**src/rtl/mem_arbiter_if.sv**
```systemverilog
`default_nettype none
// +----------------------------------------------------------------------+
// | Module      : mem_arbiter_if                                         |
// | Description : Client (fetch/data) and shared-memory signal bundle    |
// |               for mem_arbiter.                                       |
// | Revision    : 1.0  initial release                                   |
// +----------------------------------------------------------------------+
interface mem_arbiter_if #(
   parameter int WORD_SIZE = 16
) ();
   // instruction-fetch client
   logic                 i_req;
   logic [WORD_SIZE-1:0] i_addr;
   logic [WORD_SIZE-1:0] i_data;
   logic                 i_ready;
   // data client
   logic                 d_read;
   logic                 d_write;
   logic [WORD_SIZE-1:0] d_addr;
   logic [WORD_SIZE-1:0] d_wdata;
   logic [WORD_SIZE-1:0] d_rdata;
   logic                 d_ready;
   // shared memory
   logic                 mem_read;
   logic                 mem_write;
   logic [WORD_SIZE-1:0] mem_addr;
   logic [WORD_SIZE-1:0] mem_wdata;
   logic [WORD_SIZE-1:0] mem_rdata;
   // status
   logic                 busy;

   // Environment side: drives the requests and the memory read data.
   modport master (
      output i_req, i_addr, d_read, d_write, d_addr, d_wdata, mem_rdata,
      input  i_data, i_ready, d_rdata, d_ready,
             mem_read, mem_write, mem_addr, mem_wdata, busy
   );

   // Arbiter side.
   modport slave (
      input  i_req, i_addr, d_read, d_write, d_addr, d_wdata, mem_rdata,
      output i_data, i_ready, d_rdata, d_ready,
             mem_read, mem_write, mem_addr, mem_wdata, busy
   );
endinterface
`default_nettype wire

```
**src/rtl/mem_arbiter.sv**
```systemverilog
`default_nettype none
// +----------------------------------------------------------------------+
// | Module      : mem_arbiter                                            |
// | Description : Two-port (fetch / data) arbiter onto a single memory   |
// |               with a fixed access latency and alternating priority.  |
// | Revision    : 1.0  initial release                                   |
// +----------------------------------------------------------------------+
module mem_arbiter #(
   parameter int WORD_SIZE = 16,
   parameter int LATENCY   = 2     // access cycles per transfer, 1..8
) (
   input  wire logic     clk,
   input  wire logic     reset_n,  // active-high, asynchronous
   mem_arbiter_if.slave  bus
);

   localparam logic [1:0] S_IDLE  = 2'd0;
   localparam logic [1:0] S_I_ACC = 2'd1;
   localparam logic [1:0] S_D_ACC = 2'd2;

   localparam logic [3:0] CNT_LOAD = 4'(LATENCY - 1);

   logic [1:0]           state_q,   state_d;
   logic [3:0]           cnt_q,     cnt_d;
   logic                 last_d_q,  last_d_d;   // 1: last grant went to D
   logic [WORD_SIZE-1:0] addr_q,    addr_d;
   logic [WORD_SIZE-1:0] wdata_q,   wdata_d;
   logic                 write_q,   write_d;
   logic                 i_ready_q, i_ready_d;
   logic                 d_ready_q, d_ready_d;
   logic [WORD_SIZE-1:0] i_data_q,  i_data_d;
   logic [WORD_SIZE-1:0] d_rdata_q, d_rdata_d;

   logic                 pend_i, pend_d, grant_d, grant_i;

   // A port whose ready is high this cycle is masked so its held request
   // is not granted a second time.
   assign pend_i  = bus.i_req & ~i_ready_q;
   assign pend_d  = (bus.d_read | bus.d_write) & ~d_ready_q;
   // D has priority unless it had the previous grant and I is waiting.
   assign grant_d = pend_d & ~(last_d_q & pend_i);
   assign grant_i = pend_i & ~grant_d;

   // State register: all arbiter state, cleared asynchronously.
   always_ff @(posedge clk or posedge reset_n) begin
      if (reset_n) begin
         state_q   <= S_IDLE;
         cnt_q     <= '0;
         last_d_q  <= 1'b0;
         addr_q    <= '0;
         wdata_q   <= '0;
         write_q   <= 1'b0;
         i_ready_q <= 1'b0;
         d_ready_q <= 1'b0;
         i_data_q  <= '0;
         d_rdata_q <= '0;
      end else begin
         state_q   <= state_d;
         cnt_q     <= cnt_d;
         last_d_q  <= last_d_d;
         addr_q    <= addr_d;
         wdata_q   <= wdata_d;
         write_q   <= write_d;
         i_ready_q <= i_ready_d;
         d_ready_q <= d_ready_d;
         i_data_q  <= i_data_d;
         d_rdata_q <= d_rdata_d;
      end
   end

   // Next state: grant in IDLE, count down the access, complete at zero.
   always_comb begin
      state_d   = state_q;
      cnt_d     = cnt_q;
      last_d_d  = last_d_q;
      addr_d    = addr_q;
      wdata_d   = wdata_q;
      write_d   = write_q;
      i_ready_d = 1'b0;
      d_ready_d = 1'b0;
      i_data_d  = i_data_q;
      d_rdata_d = d_rdata_q;
      case (state_q)
         S_IDLE: begin
            if (grant_d) begin
               state_d  = S_D_ACC;
               cnt_d    = CNT_LOAD;
               addr_d   = bus.d_addr;
               wdata_d  = bus.d_wdata;
               write_d  = bus.d_write;   // write wins when both are set
               last_d_d = 1'b1;
            end else if (grant_i) begin
               state_d  = S_I_ACC;
               cnt_d    = CNT_LOAD;
               addr_d   = bus.i_addr;
               wdata_d  = '0;
               write_d  = 1'b0;
               last_d_d = 1'b0;
            end
         end
         S_I_ACC: begin
            if (cnt_q == 4'd0) begin
               state_d   = S_IDLE;
               i_ready_d = 1'b1;
               i_data_d  = bus.mem_rdata;
            end else begin
               cnt_d = cnt_q - 4'd1;
            end
         end
         S_D_ACC: begin
            if (cnt_q == 4'd0) begin
               state_d   = S_IDLE;
               d_ready_d = 1'b1;
               if (!write_q) begin
                  d_rdata_d = bus.mem_rdata;
               end
            end else begin
               cnt_d = cnt_q - 4'd1;
            end
         end
         default: begin
            state_d = S_IDLE;
            cnt_d   = '0;
         end
      endcase
   end

   // Outputs: memory strobes come only from latched state, zero in IDLE.
   always_comb begin
      bus.busy      = (state_q != S_IDLE);
      bus.mem_read  = (state_q == S_I_ACC) | ((state_q == S_D_ACC) & ~write_q);
      bus.mem_write = (state_q == S_D_ACC) & write_q;
      bus.mem_addr  = (state_q != S_IDLE) ? addr_q  : '0;
      bus.mem_wdata = (state_q != S_IDLE) ? wdata_q : '0;
      bus.i_ready   = i_ready_q;
      bus.d_ready   = d_ready_q;
      bus.i_data    = i_data_q;
      bus.d_rdata   = d_rdata_q;
   end

endmodule
`default_nettype wire

```
**src/flat_wrapper.sv**
```systemverilog
// flat-port wrapper written by rule: the top's interface ports become plain ports
module mem_arbiter_flat 
#(
   parameter int WORD_SIZE = 16,
   parameter int LATENCY   = 2                                        
)
  (clk, reset_n, bus_i_req, bus_i_addr, bus_d_read, bus_d_write, bus_d_addr, bus_d_wdata, bus_mem_rdata, bus_i_data, bus_i_ready, bus_d_rdata, bus_d_ready, bus_mem_read, bus_mem_write, bus_mem_addr, bus_mem_wdata, bus_busy);
  mem_arbiter_if #(.WORD_SIZE(WORD_SIZE)) bus_i ();
  input  wire logic clk;
  input  wire logic reset_n;
  input wire logic [$bits(bus_i.i_req)-1:0] bus_i_req;
  input wire logic [$bits(bus_i.i_addr)-1:0] bus_i_addr;
  input wire logic [$bits(bus_i.d_read)-1:0] bus_d_read;
  input wire logic [$bits(bus_i.d_write)-1:0] bus_d_write;
  input wire logic [$bits(bus_i.d_addr)-1:0] bus_d_addr;
  input wire logic [$bits(bus_i.d_wdata)-1:0] bus_d_wdata;
  input wire logic [$bits(bus_i.mem_rdata)-1:0] bus_mem_rdata;
  output wire logic [$bits(bus_i.i_data)-1:0] bus_i_data;
  output wire logic [$bits(bus_i.i_ready)-1:0] bus_i_ready;
  output wire logic [$bits(bus_i.d_rdata)-1:0] bus_d_rdata;
  output wire logic [$bits(bus_i.d_ready)-1:0] bus_d_ready;
  output wire logic [$bits(bus_i.mem_read)-1:0] bus_mem_read;
  output wire logic [$bits(bus_i.mem_write)-1:0] bus_mem_write;
  output wire logic [$bits(bus_i.mem_addr)-1:0] bus_mem_addr;
  output wire logic [$bits(bus_i.mem_wdata)-1:0] bus_mem_wdata;
  output wire logic [$bits(bus_i.busy)-1:0] bus_busy;
  assign bus_i.i_req = bus_i_req;
  assign bus_i.i_addr = bus_i_addr;
  assign bus_i.d_read = bus_d_read;
  assign bus_i.d_write = bus_d_write;
  assign bus_i.d_addr = bus_d_addr;
  assign bus_i.d_wdata = bus_d_wdata;
  assign bus_i.mem_rdata = bus_mem_rdata;
  assign bus_i_data = bus_i.i_data;
  assign bus_i_ready = bus_i.i_ready;
  assign bus_d_rdata = bus_i.d_rdata;
  assign bus_d_ready = bus_i.d_ready;
  assign bus_mem_read = bus_i.mem_read;
  assign bus_mem_write = bus_i.mem_write;
  assign bus_mem_addr = bus_i.mem_addr;
  assign bus_mem_wdata = bus_i.mem_wdata;
  assign bus_busy = bus_i.busy;
  mem_arbiter #(.WORD_SIZE(WORD_SIZE), .LATENCY(LATENCY)) u_core (.clk(clk), .reset_n(reset_n), .bus(bus_i));
endmodule
```
**config.mk**
```make
export PLATFORM = asap7
export DESIGN_NAME = mem_arbiter_flat
export DESIGN_NICKNAME = d
export VERILOG_FILES = /design/src/rtl/mem_arbiter_if.sv /design/src/rtl/mem_arbiter.sv /design/src/flat_wrapper.sv
export SDC_FILE = /design/constraint.sdc
export NUM_CORES = 1
export LEC_CHECK = 0
export ABC_AREA = 1
export BUFFER_PORTS_ARGS = -buffer_cell BUFx4_ASAP7_75t_R
export CAP_MARGIN = 20
export CORE_UTILIZATION = 53
export CORNER = BC
export DETAILED_ROUTE_END_ITERATION = 8
export PLACE_DENSITY = 0.82
export RECOVER_POWER = 100
export SLEW_MARGIN = 15
export SYNTH_ARGS = -nofsm -noshare
export SYNTH_HDL_FRONTEND = slang
export SYNTH_SLANG_ARGS = --single-unit
```
**constraint.sdc**
```tcl
# times in ps, capacitances in fF
create_clock -name clk -period 250 [get_ports clk]
set_clock_uncertainty 20 [all_clocks]
set_input_delay 12.5 -clock clk [delete_from_list [all_inputs] [get_ports clk]]
set_output_delay 12.5 -clock clk [all_outputs]
set_load 1 [all_outputs]
```
### Word-level counts from Yosys, hierarchy flattened

Index checks and enable logic that the tools add are counted.

| storage, ports and cells | value |
|---|---|
| register bits | 74 |
| bits in latches | 0 |
| bits in writable memories | 0 |
| bits in read-only memories | 0 |
| input port bits | 69 |
| output and inout bits | 69 |
| logic and storage cells | 60 |
| memories kept | 0 |

| cells by class | value |
|---|---|
| add/sub/neg operators | 1 |
| $mul | 0 |
| divide/modulo/power cells | 0 |
| magnitude comparators | 0 |
| equality and inequality tests | 5 |
| shift operators | 0 |
| muxes and demuxes | 20 |
| bitwise gates (word level) | 14 |
| reduce and logical (&&, ||, !) cells | 10 |

Operators with widths:

| cell | number |
|---|---|
| 2-to-1 mux 16 bit | 6 |
| 2-to-1 mux 4 bit | 3 |
| case mux 4 bit (2 select lines) | 1 |
| AND reduction 2 bit | 4 |
| bitwise AND 1 bit | 7 |
| 2-to-1 mux 1 bit | 6 |
| 2-to-1 mux 2 bit | 3 |
| inverter 1 bit | 5 |
| zero test 4 bit | 1 |
| case mux 2 bit (2 select lines) | 1 |
| nonzero test 2 bit | 2 |
| subtractor 4 x 1 -> 4 bit (second input constant) | 1 |
| != test 3 x 1 -> 1 bit (second input constant) | 1 |
| AND reduction 3 bit | 1 |
| equality test 2 x 1 -> 1 bit (second input constant) | 1 |
| equality test 2 bit (second input constant) | 1 |
| zero test 2 bit | 1 |
| != test 2 x 1 -> 1 bit (second input constant) | 1 |
| != test 2 bit (second input constant) | 1 |
| bitwise OR 1 bit | 2 |
| OR reduction 2 bit | 1 |

### Depth between registers and ports, before layout

Gate-level depths: netlist of run 1.

| logic depth | value |
|---|---|
| word-level depth | 10 |
| mapped depth | 7 |

### Worst setup path before layout of run 1

No wires, ideal clock.

| path | value |
|---|---|
| path type | register to register |
| start | register u_core.state_q[0] |
| end | register u_core.write_q |
| library setup time | 15.5 ps |
| arrival time | 160.3 ps |
| data required time | 214.5 ps |
| path slack | 54.2 ps |
| stages on the path, launching flop included | 8 |
| clock period less this slack | 195.8 ps |
| path through | DFFASRHQNx1 -> AND2x4 -> BUFx12f -> INVx4 -> AOI21x1 -> BUFx6f -> BUFx12f -> OAI22x1 |

| on the way | value |
|---|---|
| cells in the longest elaborated chain, start to end | 2 |

Ends and longest elaborated chain:

| item | RTL line | RTL |
|---|---|---|
| from (decl) | mem_arbiter.sv:23 | `logic [1:0] state_q, state_d;` |
| from (signal assigned) | mem_arbiter.sv:58 | `state_q <= state_d;` |
| zero test 2 bit | mem_arbiter.sv:83 | `case (state_q)` |
| AND reduction 2 bit (no line) | - |  |
| to (signal assigned) | mem_arbiter.sv:63 | `write_q <= write_d;` |
| to (decl) | mem_arbiter.sv:28 | `logic write_q, write_d;` |

No other way between the ends.
A chain may end at the register's enable or synchronous reset.

### Worst setup path after layout of run 1

| path | value |
|---|---|
| start | register u_core.state_q[0] |
| end | register u_core.addr_q[9] |

| on the way | value |
|---|---|
| cells in the longest elaborated chain, start to end | 2 |

Ends and longest elaborated chain:

| item | RTL line | RTL |
|---|---|---|
| zero test 2 bit | mem_arbiter.sv:83 |  |
| AND reduction 2 bit (no line) | - |  |
| to (signal assigned) | mem_arbiter.sv:61 | `addr_q <= addr_d;` |
| to (decl) | mem_arbiter.sv:26 | `logic [WORD_SIZE-1:0] addr_q, addr_d;` |

No other way between the ends.

==> results_dict.tcl, run 1 <==
set metrics [dict create \
    status "finished with violations" \
    violations "negative setup slack" \
    die_h_um 12.4 \
    cp_top_family "flip-flops" \
    path_class "reg -> reg" \
    synthTopCellsByArea "DFFASRHQNx1 (49%), OAI21x1 (14%), INVx1 (7.2%), NAND2x1 (5.9%), NOR2x1 (5.2%)" \
    ys_ff_latch 74 \
    hold_path.class "in -> reg" \
    setup_viol 1 \
    clkLatencyLatePin_ps 48 \
    vias 5660 \
    cts_buffer_depth 2 \
    crit_arrival_ps 265 \
    crit_chain "AND2x6, INVx4, AOI21x1, BUFx6f, OAI21x1, BUFx2, OAI21x1" \
    rows 38 \
    yosys.area.top_type "DFFASRHQNx1" \
    io_buffers 137 \
    htree_levels 3 \
    grt_first_pass_wirelength_um 2250 \
    syn_area_per_cell_um2 0.141 \
    timing.final.crit_share_pct 100 \
    synth.most_common_cell "INVx1" \
    drt_iter0_drc 116 \
    cp_common_cell "OAI21x1" \
    slowest_delay_ps 61 \
    gr-total-overflow 0 \
    synthFlopType "DFFASRHQNx1" \
    ir_drop_uv 13000 \
    hold_start "bus_d_wdata[3]" \
    hold_slack_ps 5.04 \
    synth_commonest_cells "INVx1 (95), DFFASRHQNx1 (74), OAI21x1 (69)" \
    syn-instance-count 408 \
    ys_types 25 \
    power.density_nw_per_um2 31900 \
    drtPass1Iterations 3 \
    place_hpwl_um 908 \
    cts.repair_timing.setup_buffer_count 0 \
    core_um2 106 \
    fin_area_um2 97.3 \
    worstMarginPinSlew_ps 94.4 \
    root_buffer "BUFx2" \
    drv_cap 0 \
    slowest_stage "DFFASRHQNx1" \
    ys_seq_area_share_pct 48.6 \
    dieArea_um2 155 \
    drc 0 \
    r2r-start "u_core.state_q[0]" \
    fmax_mhz 3990 \
    dp_slack_ps 36.0 \
    ant_nets 0 \
    yosysWarningCount 1 \
    routedWlPerCell_um 1.94 \
    final_layout_size_suffix_gt1_share_pct 53.3 \
    start_util_pct 54.3 \
    hold_viol_final 0 \
    crit_start "u_core.state_q[0]" \
    grt_max_degree 38 \
    num-fill-cells 321 \
    path_max_fanout 37 \
    gp_congestion 0.545 \
    final_nets 957 \
    io_pins 138 \
    vias_per_cell 5.84 \
    relSlewSlack_pct 70.5 \
    fin_crit_ps 251 \
    timing.final.ws_setup_ps -0.537 \
    startpoint_type "flip-flop" \
    timing.critical_path.buf_inv 3 \
    wl_um 1880 \
    yosysTopAreaCellShare_pct 48.6 \
    grtUsageTotal_pct 11.4 \
    placed_cell_area_um2 76.4 \
    async_flop_share_pct 100 \
    die_x_um 12.4 \
    p_leak_nw 48.7 \
    cts.sinks 74 \
    cts-buffers-inserted 9 \
    slew_violations 0 \
    fin_total_pwr_w 0.00311 \
    diodes 0 \
    cts_tree "done" \
    worst_setup_path_end_kind "flip-flop" \
    first_global_vias 4866 \
    area_growth_pct 68.5 \
    clk_pin_slew_ps 26 \
    required_ps 264 \
    setup_tns_ps -0.537 \
    syn_area_um2 57.7 \
]
[logic make-up after synthesis]
logic type / count (synthesis) / share of synthesized area [%]
flip-flops: 74 / 48.6
buffers and inverters: 116 / 11.1
XOR/XNOR: 1 / 0.278
other: 1 / 0.0758
AO/OA/AOI/OAI: 95 / 20.0
AND/OR/NAND/NOR: 121 / 19.9
[layer usage]
metal  vias up  part of all wire, %  routed length [um]  track usage (%)
M1        2116                    -                   -                -
M2        2976                   27                 504             23.3
M3         484                   56                1060             24.1
M4          84                   12                 229             4.11
M5           0                  4.5                  85             4.25
M6           0                    0                   0                0
M7           -                    0                   0                0
[what timing repair did]
item	in CTS	in global routing
gates resized for setup	0	1
hold buffers	143	125
endpoints found under the setup margin	19	2
hold endpoints to repair	97	56
[where the power goes]
group	total (W)	internal [W]	switching (W)
sequential	0.000889	0.000746	0.000143
combinational	0.00193	0.000967	0.000966
clock	0.000284	0.000128	0.000156
[cell usage in the layout (no fill, tap or decap), types with 4 or more instances in the layout]
cell type and n:
NAND2x2 4, NAND3x1 4, BUFx3 4, INVx1 95
BUFx2 282, OR2x2 17, NOR2x1 34, TIEHIx1 74
BUFx6f 5, AND2x2 17, BUFx4 137, OAI21x1 69
DFFASRHQNx1 74, NAND2x1 39, OAI22x1 18, AOI21x1 6
[layout make-up]
| cell class | instances | area [um2] | area share (%) |
|---|---|---|---|
| Timing Repair Buffer | 416 | 34.7 | 35.7 |
| Sequential cell | 74 | 28.1 | 28.8 |
| Multi-Input combinational cell | 217 | 23.3 | 23.9 |
| Inverter | 96 | 4.24 | 4.36 |
| Tie cell | 74 | 3.24 | 3.33 |
| Tap cell | 76 | 2.22 | 2.28 |
| Clock buffer | 15 | 1.46 | 1.50 |
| Clock inverter | 1 | 0.0729 | 0.0749 |
[per-stage QoR]
step | instances | util, %
floorplan | 481 | -
global placement | 686 | 71.8
detailed placement | 686 | 71.8
CTS | 844 | 82.9
global route | 969 | 91.4
finish | 969 | 91.4
[sequential cells by signal, indices dropped and copies added, names as in the netlist]
signal and cells:
u_core.addr_q 16, u_core.bus.d_rdata 16, u_core.bus.i_data 16, u_core.wdata_q 16, u_core.cnt_q 4, u_core.state_q 2, u_core.bus.d_ready 1, u_core.bus.i_ready 1
u_core.last_d_q 1, u_core.write_q 1
[worst reg2reg max path, stage delays in order (launching register included)]
cell and delay, ps:
DFFASRHQNx1 61, AND2x6 40, INVx4 22, AOI21x1 15, BUFx6f 32, OAI21x1 20
BUFx2 18, OAI21x1 11
[worst paths after layout]
kind	endpoint	slack (ps)	cells after the start
worst max-delay path	u_core.addr_q[9]	-0.5	7
worst min-delay path	u_core.wdata_q[3]	5	7
worst max register to register	u_core.addr_q[9]	-0.5	7
worst min register to register	u_core.last_d_q	20	1
max in group asynchronous	u_core.bus.d_rdata[1]	160	6
min in group asynchronous	u_core.addr_q[5]	19	6
No activity file was read; power rests on OpenSTA's default activity.
==> inputs of run 2 (changes only) <==
CORE_UTILIZATION = 57   (was 53)
PLACE_DENSITY = 0.87   (was 0.82)
clock period = 319 ps   (was 250 ps; I/O delays follow)
==> results_dict.tcl, run 2 (synthesized netlist as in run 1, its figures left out) <==
set metrics [dict create \
    hold_path.class "in -> reg" \
    grt_max_degree 39 \
    slew_violations 0 \
    drv_cap 0 \
    hold_viol_final 0 \
    die_h_um 12.1 \
    wl_um 2360 \
    ff2ff_path_depth 8 \
    timing.final.crit_share_pct 92.4 \
    hold_path_depth 7 \
    io_buffers 137 \
    die_x_um 12.1 \
    cts-buffers-inserted 9 \
    final_nets 936 \
    cts.repair_timing.setup_buffer_count 0 \
    status "completed" \
    dp.cells 677 \
    drc 0 \
    rsz0062_at_grt "false" \
    place_hpwl_um 889 \
    grt_first_pass_wirelength_um 2460 \
    hold_start "bus_d_wdata[8]" \
    timing.final.ws_setup_ps 24.3 \
    postCtsResizedCells 0 \
    ir_drop_uv 10500 \
    rows 36 \
    core_um2 97.1 \
    dp_slack_ps 80.7 \
    drt_iter0_drc 129 \
    worst_setup_path_end_kind "primary output" \
    cts_buffer_depth 2 \
    stdcell_count 944 \
    cts_tree "done" \
    routedWlPerCell_um 2.50 \
    io_pins 138 \
    drtPass1Iterations 4 \
    startpoint_type "flip-flop" \
    r2r_setup_slack_ps 27 \
    gr-total-overflow 0 \
    dieArea_um2 146 \
    crit_arrival_ps 259 \
    path_class "reg -> out" \
    relSlewSlack_pct 25.9 \
    p_leak_nw 47.0 \
    vias_per_cell 6.71 \
    vias 6337 \
    start_util_pct 59.4 \
    fin_crit_ps 295 \
    cts.sinks 74 \
    setup_viol 0 \
    root_buffer "BUFx2" \
    ant_nets 0 \
    first_global_vias 4910 \
    worstMarginPinSlew_ps 237 \
    r2r-start "u_core.state_q[0]" \
    clk_pin_slew_ps 33 \
    gp_congestion 0.547 \
    setup_tns_ps 0 \
    htree_levels 3 \
    layout_common_cells "BUFx2 (263), BUFx4 (137), INVx1 (95)" \
    rr_endpoint "u_core.addr_q[13]" \
    whs_endpoint "u_core.wdata_q[8]" \
    grtUsageTotal_pct 13.1 \
    required_ps 283 \
    layout_commonest_cell "BUFx2" \
    fmax_mhz 3390 \
    power.density_nw_per_um2 26600 \
    diodes 0 \
    final_layout_size_suffix_gt1_share_pct 52.1 \
    clkLatencyLatePin_ps 52 \
    path_max_fanout 24 \
    area_growth_pct 65.1 \
]
## run 2: cell type report
| class | count | area [um2] |
|---|---|---|
| multi-input combinational | 217 | 23.0 |
| inverter | 96 | 4.24 |
| timing repair buffer | 395 | 33.0 |
| sequential | 74 | 28.1 |
| clock inverter | 6 | 0.787 |
| fill | 84 | 1.79 |
| tie | 74 | 3.24 |
| clock buffer | 10 | 0.831 |
| tap | 72 | 2.10 |
## run 2: critical path, stage by stage (launching register included)
cell and delay (ps):
DFFASRHQNx1 62, AND2x2 46, BUFx3 45, NOR2x1 17, BUFx4 23
## run 2: what timing repair did
| item | in CTS | in global routing |
|---|---|---|
| setup endpoints to repair | 0 | 0 |
| hold endpoints to repair | 105 | 75 |
| hold buffers | 141 | 110 |
## run 2: where the power goes
group | internal [W] | switching (W) | total, W
Combinational | 0.000791 | 0.000813 | 0.00160
Sequential | 0.000585 | 0.000129 | 0.000714
Clock | 0.0000677 | 0.000153 | 0.000220
Total | 0.00144 | 0.00109 | 0.00254
## run 2: stage by stage
stage          area (um2)  power [W]  hold slack (ps)  util, %
2_1_floorplan        60.9    0.00160            -4.56        -
3_3_place_gp         75.7    0.00192             13.7     78.0
3_5_place_dp         75.7    0.00194             13.7     78.0
4_1_cts              87.6    0.00230            -35.6     90.2
5_1_grt              95.3    0.00259             5.35     98.2
6_report             95.3    0.00254             5.09     98.2
## run 2: worst max-delay path by stage
stage | from | endpoint | slack [ps] | depth (start not counted)
CTS | u_core.state_q[0] | bus_mem_addr[1] | 56 | 4
finish | u_core.state_q[0] | bus_mem_wdata[1] | 24 | 4
floorplan | u_core.state_q[0] | u_core.write_q | 123 | 7
detailed placement | u_core.state_q[0] | u_core.wdata_q[9] | 81 | 4
global placement | u_core.state_q[0] | u_core.wdata_q[8] | 84 | 4
global route | u_core.cnt_q[0] | u_core.bus.d_rdata[6] | 24 | 7
## run 2: layer usage
| metal | vias to the layer above | GRT usage (%) | wire [um] |
|---|---|---|---|
| M1 | 2075 | - | - |
| M2 | 3192 | 26.2 | 573 |
| M3 | 888 | 28.1 | 1230 |
| M4 | 178 | 5.46 | 364 |
| M5 | 2 | 3.96 | 193 |
| M6 | 2 | 0 | 0 |
| M7 | - | 0 | 3 |
==> inputs of run 3 (changes only) <==
CORE_ASPECT_RATIO = 0.8   (was unset)
clock period = 360 ps   (was 319 ps; I/O delays follow)
==> results_dict.tcl, run 3 (synthesized netlist as in run 1, its figures left out) <==
set metrics [dict create \
    ant_nets 0 \
    rr_endpoint "u_core.addr_q[3]" \
    switching_share_pct 40.8 \
    hold_slack_ps 0.491 \
    fin_area_um2 91.3 \
    first_global_vias 4995 \
    final_nets 885 \
    area_growth_pct 58.1 \
    clkLatencyLatePin_ps 48 \
    gr-total-overflow 0 \
    gp_congestion 0.536 \
    vias 5619 \
    relSlewSlack_pct 16.3 \
    crit_arrival_ps 354 \
    drv_cap 0 \
    placed_cell_area_um2 74.9 \
    worst_setup_path_end_kind "flip-flop" \
    grt_max_degree 75 \
    fin_crit_ps 338 \
    power.density_nw_per_um2 24000 \
    place_hpwl_um 874 \
    clk_pin_slew_ps 20 \
    rows 33 \
    drc 0 \
    hold_path.class "in -> reg" \
    final_layout_size_suffix_gt1_share_pct 48.7 \
    htree_levels 3 \
    whs_endpoint "u_core.addr_q[9]" \
    wl_um 1990 \
    hold_start "bus_d_addr[9]" \
    cp_top_family "buffers and inverters" \
    drtPass1Iterations 4 \
    crit_chain "AND2x4, INVx4, AOI21x1, BUFx2, OAI21x1, BUFx2, OAI21x1, BUFx2" \
    setup_viol 0 \
    p_switching_w 0.000895 \
    setup_tns_ps 0 \
    cp_common_cell "BUFx2" \
    cts-buffers-inserted 9 \
    io_pins 138 \
    fin_total_pwr_w 0.00219 \
    cts_buffer_depth 2 \
    r2r-start "u_core.state_q[0]" \
    slowest_delay_ps 62 \
    die_h_um 11 \
    pwr-share-seq_pct 28.8 \
    fmax_mhz 2960 \
    diodes 0 \
    startpoint_type "flip-flop" \
    ff2ff_path_depth 8 \
    p_leak_nw 44.6 \
    io_buffers 137 \
    status "completed" \
    cts_tree "done" \
    path_class "reg -> reg" \
    core_um2 99.6 \
    start_util_pct 58.0 \
    layout_common_cells "BUFx2 (207), BUFx4 (146), INVx1 (95)" \
    hold_path_depth 6 \
    hold_viol_final 0 \
    ir_drop_uv 15900 \
    fin_util_pct 91.7 \
    slowest_stage "DFFASRHQNx1" \
    rsz0062_at_grt "false" \
    timing.final.crit_share_pct 94.0 \
    grt_first_pass_wirelength_um 2390 \
    slew_violations 0 \
    clkPwrFrac_pct 10.4 \
    pwr-share-comb_pct 60.8 \
    routedWlPerCell_um 2.25 \
    grtUsageTotal_pct 12.7 \
    required_ps 376 \
    worstMarginPinSlew_ps 268 \
    die_x_um 13.3 \
    r2r_setup_slack_ps 22 \
    postCtsResizedCells 0 \
    vias_per_cell 6.33 \
    drt_iter0_drc 89 \
    layout_commonest_cell "BUFx2" \
    cts.sinks 74 \
    p_int_w 0.00130 \
    timing.critical_path.buf_inv 4 \
    root_buffer "BUFx4" \
    dieArea_um2 146 \
    path_max_fanout 36 \
]
## run 3: cell types whose count changed in the layout (fill, tap and decap cells not counted), sizes merged
| cell | before | now |
|---|---|---|
| CKINVDC | 1 | 0 |
| BUF | 405 | 357 |
| INV | 101 | 99 |
## run 3: metal layers
layer,vias to the layer above,wire length (um),global-route usage [%]
M2,2893,526,24.9
M3,630,1080,27.7
M7,-,0,0
M5,0,105,4.68
M6,0,0,0
M4,123,277,4.68
M1,1973,-,-
## run 3: timing repair
item | CTS | global route
hold buffers | 139 | 63
setup buffers | 0 | 0
hold endpoints to repair | 65 | 100
## run 3: power by group through the flow
stage	Clock (W)	Combinational (W)	Sequential, W
floorplan	0	0.000810	0.000610
global placement	0	0.00108	0.000623
detailed placement	0	0.00109	0.000626
CTS	0.000222	0.00122	0.000617
global route	0.000234	0.00137	0.000636
finish	0.000227	0.00133	0.000631
## run 3: area by class of cell
class	instances	area, um2
timing repair buffer	344	29.1
clock buffer	13	1.57
clock inverter	3	0.248
inverter	96	4.24
multi-input combinational	217	22.9
tie	74	3.24
tap	66	1.92
sequential	74	28.1
fill	260	8.31
## run 3: worst max path at each step
stage | depth (start not counted) | endpoint | start
after floorplan | 7 | u_core.write_q | u_core.state_q[0]
after global placement | 6 | u_core.addr_q[3] | u_core.state_q[0]
after detailed placement | 6 | u_core.addr_q[7] | u_core.state_q[0]
after CTS | 8 | u_core.addr_q[2] | u_core.state_q[0]
after global routing | 8 | u_core.addr_q[1] | u_core.state_q[0]
final | 8 | u_core.addr_q[3] | u_core.state_q[0]
## run 3: metrics by stage
| stage | cells | worst slack [ps] |
|---|---|---|
| 6_report | 887 | 21.6 |
| 3_5_place_dp | 667 | 86.0 |
| 2_1_floorplan | 481 | 164 |
| 5_1_grt | 887 | 25.2 |
| 3_3_place_gp | 667 | 90.8 |
| 4_1_cts | 822 | 59.8 |
## run 3: worst reg2reg max path, stage by stage, from the launching register on
cell         delay, ps
DFFASRHQNx1         62
AND2x4              41
INVx4               38
AOI21x1             55
BUFx2               52
OAI21x1             17
BUFx2               18
OAI21x1              9
BUFx2               15
